`src/rtl/bcd_decade_counter_pkg.sv`:
```
// Shared constants and types for the BCD decade counter.
package bcd_decade_counter_pkg;
   localparam logic [3:0] DECADE_MAX   = 4'd9;
   localparam logic [3:0] DECADE_RESET = 4'd0;
   typedef logic [3:0] bcd_t;
endpackage

```
`src/rtl/bcd_decade_counter_jk_ff.sv`:
```
// JK flip-flop: hold 00, reset 01, set 10, toggle 11; async active-high reset.
module jk_ff #(
   parameter logic RST_VAL = 1'b0
) (
   input  logic clk,
   input  logic rst,
   input  logic j,
   input  logic k,
   output logic q
);
   logic q_q, q_d;

   always_comb begin
      q_d = q_q;
      case ({j, k})
         2'b01:   q_d = 1'b0;
         2'b10:   q_d = 1'b1;
         2'b11:   q_d = ~q_q;
         default: q_d = q_q;
      endcase
   end

   always_ff @(posedge clk or posedge rst) begin
      if (rst) q_q <= RST_VAL;
      else     q_q <= q_d;
   end

   assign q = q_q;
endmodule

```
`src/rtl/bcd_decade_counter.sv`:
```
// Self-correcting 0..9 decade counter built from four JK flops; z is the
// same-cycle carry into the next digit.
module bcd_decade_counter
   import bcd_decade_counter_pkg::*;
(
   input  logic clk,
   input  logic rst,
   output logic a,
   output logic b,
   output logic c,
   output logic d,
   input  logic x,
   output logic z
);
   bcd_t       q;
   logic [3:0] j, k;
   logic       ill;

   // Excitation from the next-state table; states 10..15 all drive toward 0.
   always_comb begin
      j    = '0;
      k    = '0;
      ill  = q[3] & (q[2] | q[1]);
      j[0] = x & ~ill;
      k[0] = x | ill;
      j[1] = x & q[0] & ~q[3];
      k[1] = (x & q[0]) | q[3];
      j[2] = x & q[1] & q[0] & ~q[3];
      k[2] = (x & q[1] & q[0]) | q[3];
      j[3] = x & q[2] & q[1] & q[0];
      k[3] = (x & q[0]) | q[2] | q[1];
   end

   for (genvar i = 0; i < 4; i++) begin : g_bit
      jk_ff #(.RST_VAL(DECADE_RESET[i])) u_ff (
         .clk (clk),
         .rst (rst),
         .j   (j[i]),
         .k   (k[i]),
         .q   (q[i])
      );
   end

   assign {a, b, c, d} = q;
   assign z = x & (q == DECADE_MAX);
endmodule

```
`config.mk`:
```
export PLATFORM = ihp-sg13g2
export DESIGN_NAME = bcd_decade_counter
export DESIGN_NICKNAME = d
export VERILOG_FILES = /design/src/rtl/bcd_decade_counter_pkg.sv /design/src/rtl/bcd_decade_counter_jk_ff.sv /design/src/rtl/bcd_decade_counter.sv
export SDC_FILE = /design/constraint.sdc
export NUM_CORES = 1
export LEC_CHECK = 0
export BUFFER_PORTS_ARGS = -buffer_cell sg13g2_buf_2
export CAP_MARGIN = 20
export CORE_AREA = 18 18 81 84
export DETAILED_ROUTE_END_ITERATION = 8
export DIE_AREA = 0 0 99 102
export GPL_TIMING_DRIVEN = 0
export SLEW_MARGIN = 20
export SYNTH_ARGS = -nofsm -noshare
export SYNTH_HDL_FRONTEND = slang
export SYNTH_SLANG_ARGS = --single-unit
```
`constraint.sdc`:
```
create_clock -name clk -period 0.8 [get_ports clk]
set_clock_uncertainty 0.1 [all_clocks]
set_input_delay 0.16 -clock clk [delete_from_list [all_inputs] [get_ports clk]]
set_output_delay 0.16 -clock clk [all_outputs]
set_load 0.05 [all_outputs]
```
==> run metrics, run 1 <==
slew margin rel. 95.4%; flop and latch count out of synthesis 4; Cell Rows 17; wire per inst 23.4 um; worst-margin pin slew 0.115 ns; Synth top cells by count 4 x dfrbpq_1, 2 x nand3_1, 2 x nor2_1, 2 x o21ai_1, 2 x xor2_1; WS Path Type flip-flop to output port; routability-driven placement congestion ratio 0.440; final instance area 611 sq um; initial antenna violation count 0; Place WS -0.0614 ns; Post-Syn Nets 22; share of cells above drive strength 1 58.3%; WL Metal4 20 um; Starting Density 8.82%; cell taking the most area after synthesis dfrbpq_1; Synth cell types 12; switching share of power 32.9%; CTS sink count 4; critical-path maximum fanout 2; combinational power share 54.2%; fillers 299; setup violators final 4; well-tap cell count 0; part of the power in registers 36.1%; Core Area 4010 sq um; power per standard cell area 2030 nW/um^2; Psw 408 uW; Int Power 833 uW; Syn. warnings 1; area occupied by multi-input gates 154 sq um; CP Launch Point g_bit[2].u_ff.q; area grow syn2layout 72.8%; RSZ-0062 raised after global routing true; largest cells by area after synthesis dfrbpq_1 55%, xor2_1 8.2%, nand3_1 5.1%; Critical Path AT 0.64 ns; clock transition at the registers of the reported paths 0.03 ns; routed vias/inst 5.94; Cells after Synth 19; final hold viol count 0; Setup crit end kind output port; Layout Nets 41; global route total overflow 0; Setup crit start kind flip-flop; max-fanout violation count 0; ANT cells 0; fin worst setup slack -0.104 ns; Num CTS Buffers 3; sequential share of the synthesized area 55.4%; status finished with violations; Die H 102 um; Remaining DRCs 0; I/O pin count 8; Final Slew Violations 0; Lkg Pwr 0.216 uW; Final HPWL DP 567 um; MaxCap Viol Count 0; Primary FF master, synth dfrbpq_1; most numerous cell in the Yosys netlist dfrbpq_1; CTS HTree Levels 1; Post-Syn Area 354 sq um; vias in the first global route 202; register area 203 sq um; DP Area 426 sq um; drt pass-1 iters 4; WP data required 0.54 ns; CTS tree built; Metal3 wire len 394 um; failing checks negative setup slack; WL Metal2 417 um; Avg Inst Size Synth 18.6 sq um; crit path time final 0.904 ns; first-pass GRT wire length 1300 um; Die ar. 10100 sq um; largest net degree at the start of global routing 7; max reg flops 4; total chip power 1240 uW; reg2reg path depth 5; Worst-Skew Late Latency 0.13 ns; clock buffer depth 2; Worst Hold Class primary input to flip-flop; Synth top area share 55.4%; total track usage 1.35%; detailed-route via count 214; Hold Path Origin x; Die Width 99 um; VDD IR max 4.50 mV; Min-Delay Path Depth 3; Routed Antenna Nets 0; FF-to-FF Start g_bit[1].u_ff.q; initial DRC count 17; CTS Root Cell buf_2; Routed WL 842 um; FMAX 1110 MHz; fin crit share 113%; clock power share 9.7%; port buffer count 7
[path summary, 6_finish.rpt]
kind | slack (ns) | to
setup reg to reg | -0.03 | g_bit[2].u_ff.q
hold / removal | 0.16 | g_bit[3].u_ff.q
hold reg to reg | 0.24 | g_bit[2].u_ff.q
min in group asynchronous | 0.20 | g_bit[2].u_ff.q
setup / recovery | -0.10 | z
max in group asynchronous | 0.38 | g_bit[0].u_ff.q
[power by group through the flow]
stage	Clock (uW)	Sequential (uW)	Combinational, uW
after floorplan	0	624	112
after global placement	0	495	345
after detailed placement	0	499	347
after CTS	122	455	501
after global routing	137	453	730
final	120	448	673
[routing by layer]
layer	track usage (%)	share of wire, %	vias up
Metal2	2.77	50	98
Metal4	0	2.4	4
Metal5	0	1.1	-
Metal1	-	-	102
Metal3	2.60	47	10
[critical path: stages (launching register included)]
cell and delay, ns:
dfrbpq_2 0.19, nor2_2 0.06, and4_2 0.17, buf_8 0.09
[cell usage in the layout, fill, tap and decap left out, drive strengths merged]
master / Yosys / layout
and3: 1 / 1
and4: 1 / 1
buf: 0 / 17
dfrbpq: 4 / 4
inv: 1 / 1
nand2: 1 / 1
nand3: 2 / 2
nand3b: 1 / 1
nor2: 3 / 3
o21ai: 2 / 2
or2: 1 / 1
xor2: 2 / 2
[cells by family (layout without fill, tap and decap cells)]
kind of cell,count (synthesis),count (layout),synth area share (%)
AND/OR/NAND/NOR,10,10,29.7
flip-flops,4,4,55.4
AO/OA/AOI/OAI,2,2,5.13
XOR/XNOR,2,2,8.21
buffers and inverters,1,18,1.54
[final cells by class]
class	instances	area share, %
clock buffers	3	4.45
flip-flops and latches	4	33.2
inverters	1	0.890
repair buffers	14	36.2
multi-input cells	14	25.2
[per-stage QoR]
| stage | utilization [%] | setup TNS [ns] | std cells | hold WS (ns) |
|---|---|---|---|---|
| after detailed placement | 10.6 | -0.0614 | 26 | 0.186 |
| after CTS | 13.3 | -0.229 | 33 | 0.152 |
| after floorplan | - | -0.0714 | 19 | 0.191 |
| after global routing | 15.2 | -0.398 | 36 | 0.164 |
| final | 15.2 | -0.211 | 36 | 0.158 |
| after global placement | 10.6 | -0.0557 | 26 | 0.184 |
[what timing repair did]
action,in CTS,in global routing
pin swaps,2,3
gates resized for setup,7,9
hold buffers,0,0
setup endpoints to repair,1,5
setup buffers,4,3
Power figures use the tool's default switching activity.
==> inputs of run 2 (changes only) <==
--- a/config.mk
+++ b/config.mk
@@ -5,7 +5,7 @@
 export SDC_FILE = /design/constraint.sdc
 export NUM_CORES = 1
 export LEC_CHECK = 0
-export BUFFER_PORTS_ARGS = -buffer_cell sg13g2_buf_2
+export BUFFER_PORTS_ARGS = -buffer_cell sg13g2_buf_1
 export CAP_MARGIN = 20
 export CORE_AREA = 18 18 81 84
 export DETAILED_ROUTE_END_ITERATION = 8
==> run 2 against run 1 <==
Compared with the run above:
- the run still ends with negative setup slack unresolved
- sequential share of layout area is 6.1 points higher
- global-route usage down 0.14 points
- combinational power shrank 27%
- largest cell class is now sequential cells
==> run metrics, run 2 (synthesized netlist as in run 1, its figures left out) <==
status finished with violations; failing checks negative setup slack; Die H 102 um; fillers 301; routed vias/inst 5.28; global route total overflow 0; Core Area 4010 sq um; max reg flops 4; Num CTS Buffers 3; CTS Hold Bufs 0; CTS sink count 4; Remaining DRCs 0; max-fanout violation count 0; clock buffer depth 2; well-tap cell count 0; wire per inst 22.9 um; Layout Nets 37; RSZ-0062 raised after global routing true; CTS Root Cell buf_2; DP Area 414 sq um; Starting Density 8.82%; largest net degree at the start of global routing 8; worst-margin pin slew 0.115 ns; CP Launch Point g_bit[2].u_ff.q; share of cells above drive strength 1 53.1%; Cell Rows 17; fin crit share 114%; Worst Hold Class primary input to flip-flop; Worst-Skew Late Latency 0.14 ns; fin worst setup slack -0.110 ns; Setup crit start kind flip-flop; Final Slew Violations 0; final core utilization 12.9%; VDD IR max 2.27 mV; most frequent cells in the layout 6 x buf_2, 4 x dfrbpq_2, 4 x buf_1; critical-path maximum fanout 2; crit path time final 0.910 ns; slew margin rel. 95.4%; drt pass-1 iters 2; detailed-route via count 169; FF-to-FF Start g_bit[1].u_ff.q; setup violators final 3; MaxCap Viol Count 0; Final HPWL DP 536 um; final hold viol count 0; Critical Path AT 0.65 ns; WS Path Type flip-flop to output port; clock transition at the registers of the reported paths 0.03 ns; area grow syn2layout 46.2%; routability-driven placement congestion ratio 0.439; register area 203 sq um; CTS HTree Levels 1; Lkg Pwr 0.220 uW; initial DRC count 18; FMAX 1100 MHz; Routed WL 733 um; total chip power 1070 uW; Routed Antenna Nets 0; CTS tree built; port buffer count 7; WP data required 0.54 ns; Setup crit end kind output port; final instance area 517 sq um; first-pass GRT wire length 1180 um; most common cell after layout, fill and taps aside buf_2; Die Width 99 um; ANT cells 0; vias in the first global route 192; Worst Hold Slack 0.185 ns; Die ar. 10100 sq um; initial antenna violation count 0; area occupied by multi-input gates 154 sq um; power per standard cell area 2080 nW/um^2; Hold Path Origin x; I/O pin count 8; total track usage 1.21%
-- run 2: changes by cell type in the layout (fill, tap and decap cells not counted), sizes merged --
cell / delta
buf: -4
-- run 2: metrics by stage --
stage / cells / setup TNS, ns / worst slack [ns]
floorplan: 19 / -0.0714 / -0.0714
global placement: 26 / -0.123 / -0.123
detailed placement: 26 / -0.128 / -0.128
CTS: 32 / -0.159 / -0.118
global route: 32 / -0.272 / -0.137
finish: 32 / -0.143 / -0.110
-- run 2: final timing paths --
kind,cells after the start,slack [ns],endpoint
worst min-delay path,3,0.18,g_bit[3].u_ff.q
worst max-delay path,3,-0.11,z
worst min register to register,1,0.19,g_bit[1].u_ff.q
min in group asynchronous,2,0.19,g_bit[2].u_ff.q
worst max register to register,4,0.01,g_bit[2].u_ff.q
max in group asynchronous,2,0.38,g_bit[0].u_ff.q
-- run 2: area by class of cell --
type	instances	share of cell area [%]
flip-flops and latches	4	39.3
repair buffers	10	24.6
clock buffers	3	5.26
inverters	1	1.05
multi-input cells	14	29.8
-- run 2: what timing repair did --
item,4_1_cts,5_1_grt
resized for setup,11,0
endpoints found under the setup margin,5,4
pin swaps,2,1
setup buffers,3,0
-- run 2: report_power, final --
group          total [uW]  internal (uW)  switching (uW)
sequential            464            412            52.2
combinational         489            214             275
clock                 121           73.0            48.1
total                1070            699             375
-- run 2: layer usage --
| metal | share of wire (%) | wire length, um | global-route usage (%) | up-vias |
|---|---|---|---|---|
| Metal1 | - | - | - | 95 |
| Metal2 | 50 | 369 | 2.49 | 74 |
| Metal3 | 50 | 364 | 2.34 | 0 |
| Metal4 | 0 | 0 | 0 | 0 |
| Metal5 | 0 | 0 | 0 | - |
-- run 2: critical path, stage by stage (launching register included) --
cell	delay, ns
dfrbpq_2	0.19
nor2_2	0.06
and4_2	0.17
buf_8	0.09
==> inputs of run 3 (changes only) <==
--- a/config.mk
+++ b/config.mk
@@ -7,10 +7,12 @@
 export LEC_CHECK = 0
 export BUFFER_PORTS_ARGS = -buffer_cell sg13g2_buf_1
 export CAP_MARGIN = 20
+export CELL_PAD_IN_SITES_DETAIL_PLACEMENT = 1
+export CELL_PAD_IN_SITES_GLOBAL_PLACEMENT = 1
 export CORE_AREA = 18 18 81 84
 export DETAILED_ROUTE_END_ITERATION = 8
 export DIE_AREA = 0 0 99 102
-export GPL_TIMING_DRIVEN = 0
+export PLACE_DENSITY_LB_ADDON = 0.1
 export SLEW_MARGIN = 20
 export SYNTH_ARGS = -nofsm -noshare
 export SYNTH_HDL_FRONTEND = slang
==> run 3 against run 2 <==
Compared with the run above:
- total power grew 7.1%
- critical path depth unchanged
- cell count increased by 13%
- flip-flop and latch count is the same
- the run still ends with negative setup slack unresolved
- routed wire length is 19% higher
- sequential power down 2%
- hold slack worse by 0.0076 ns
- first-iteration DRC count down 72%
==> run metrics, run 3 (synthesized netlist as in run 1, its figures left out) <==
status finished with violations; failing checks negative setup slack; detailed-route via count 194; port buffer count 7; largest net degree at the start of global routing 6; initial DRC count 5; area grow syn2layout 59.0%; Die ar. 10100 sq um; power per standard cell area 2040 nW/um^2; most common cell after layout, fill and taps aside buf_1; Routed Antenna Nets 0; VDD IR max 4.27 mV; I/O pin count 8; slew margin rel. 95.3%; Setup crit end kind output port; total track usage 1.34%; Setup crit start kind flip-flop; first-pass GRT wire length 1350 um; Worst Hold Class primary input to flip-flop; routed vias/inst 5.39; fin worst setup slack -0.120 ns; routability-driven placement congestion ratio 0.470; initial antenna violation count 0; MaxCap Viol Count 0; R2R Setup Slk -0.03 ns; max-fanout violation count 0; CTS Root Cell buf_2; reg2reg path depth 5; Starting Density 8.82%; Die H 102 um; Worst-Skew Late Latency 0.13 ns; WL Metal2 395 um; critical-path maximum fanout 2; FMAX 1090 MHz; Setup TNS Final -0.228 ns; most frequent cells in the layout 7 x buf_1, 6 x buf_2, 4 x dfrbpq_2, 4 x buf_8; ANT cells 0; Cell Rows 17; Metal3 wire len 473 um; worst-margin pin slew 0.117 ns; Routed WL 869 um; Place WS -0.0145 ns; WP data required 0.54 ns; WL Metal4 0 um; max reg flops 4; CP peak stage delay 0.18 ns; CTS Hold Bufs 0; global route total overflow 0; CP Launch Point g_bit[2].u_ff.q; slowest CP cell dfrbpq_2; Critical Path AT 0.66 ns; clock buffer depth 2; CTS sink count 4; CTS HTree Levels 1; clock transition at the registers of the reported paths 0.03 ns; Layout Nets 41; Lkg Pwr 0.214 uW; FF-to-FF Start g_bit[1].u_ff.q; RSZ-0062 raised after global routing true; final hold viol count 0; fillers 319; Worst Hold Slack 0.177 ns; Remaining DRCs 0; Final Slew Violations 0; setup violators final 4; vias in the first global route 207; well-tap cell count 0; crit path time final 0.920 ns; Die Width 99 um; Num CTS Buffers 3; CTS tree built; drt pass-1 iters 2; Final HPWL DP 749 um; wire per inst 24.1 um; worst setup path end z; fin crit share 115%; WS Path Type flip-flop to output port; share of cells above drive strength 1 50.0%; Core Area 4010 sq um; critical-path cell list nor2_2, and4_2, buf_8; FF-to-FF End g_bit[2].u_ff.q
## run 3: changes by cell type in the layout (fill, tap and decap cells not counted)
cell and delta:
buf_1 +3, buf_8 +1
## run 3: repair_timing
action / in CTS / in global routing
setup endpoints to repair: 3 / 7
setup buffers: 1 / 1
pin swaps: 3 / 1
resized for setup: 2 / 2
## run 3: report_power, final
part | switching [uW] | total (uW) | internal [uW]
logic | 302 | 574 | 271
clock network | 47.9 | 121 | 73.0
registers | 44.0 | 455 | 411
total | 394 | 1150 | 755
## run 3: metal layers
layer	GRT usage [%]	up-vias	part of all wire, %
Metal2	3.01	92	45
Metal1	-	102	-
Metal4	0	0	0
Metal5	0	-	0
Metal3	2.38	0	54
## run 3: stage by stage
step                instances  utilization (%)  total power [uW]  instance area [sq um]
floorplan                  19                -               737                    363
CTS                        35             13.4              1110                    539
detailed placement         31             12.5               969                    501
global placement           31             12.5               971                    501
finish                     36             14.0              1150                    562
global route               36             14.0              1210                    562
## run 3: final cells by class
class,instances,area [sq um],area share (%)
inverter,1,5.44,0.968
timing repair buffer,14,172,30.6
clock buffer,3,27.2,4.84
multi-input combinational,14,154,27.4
sequential,4,203,36.1
## run 3: worst min-delay path by stage
stage | from | endpoint | cells after the start
floorplan | x | g_bit[3].u_ff.q | 2
global placement | g_bit[2].u_ff.q | g_bit[3].u_ff.q | 3
detailed placement | g_bit[0].u_ff.q | g_bit[3].u_ff.q | 2
CTS | x | g_bit[3].u_ff.q | 3
global route | x | g_bit[3].u_ff.q | 3
finish | x | g_bit[3].u_ff.q | 3
## run 3: worst max-delay path: cells and delay by family (launching register included)
family / cells / cell delay [ns]
DFF: 1 / 0.18
and+or+nand+nor: 2 / 0.25
buffers and inverters: 1 / 0.09
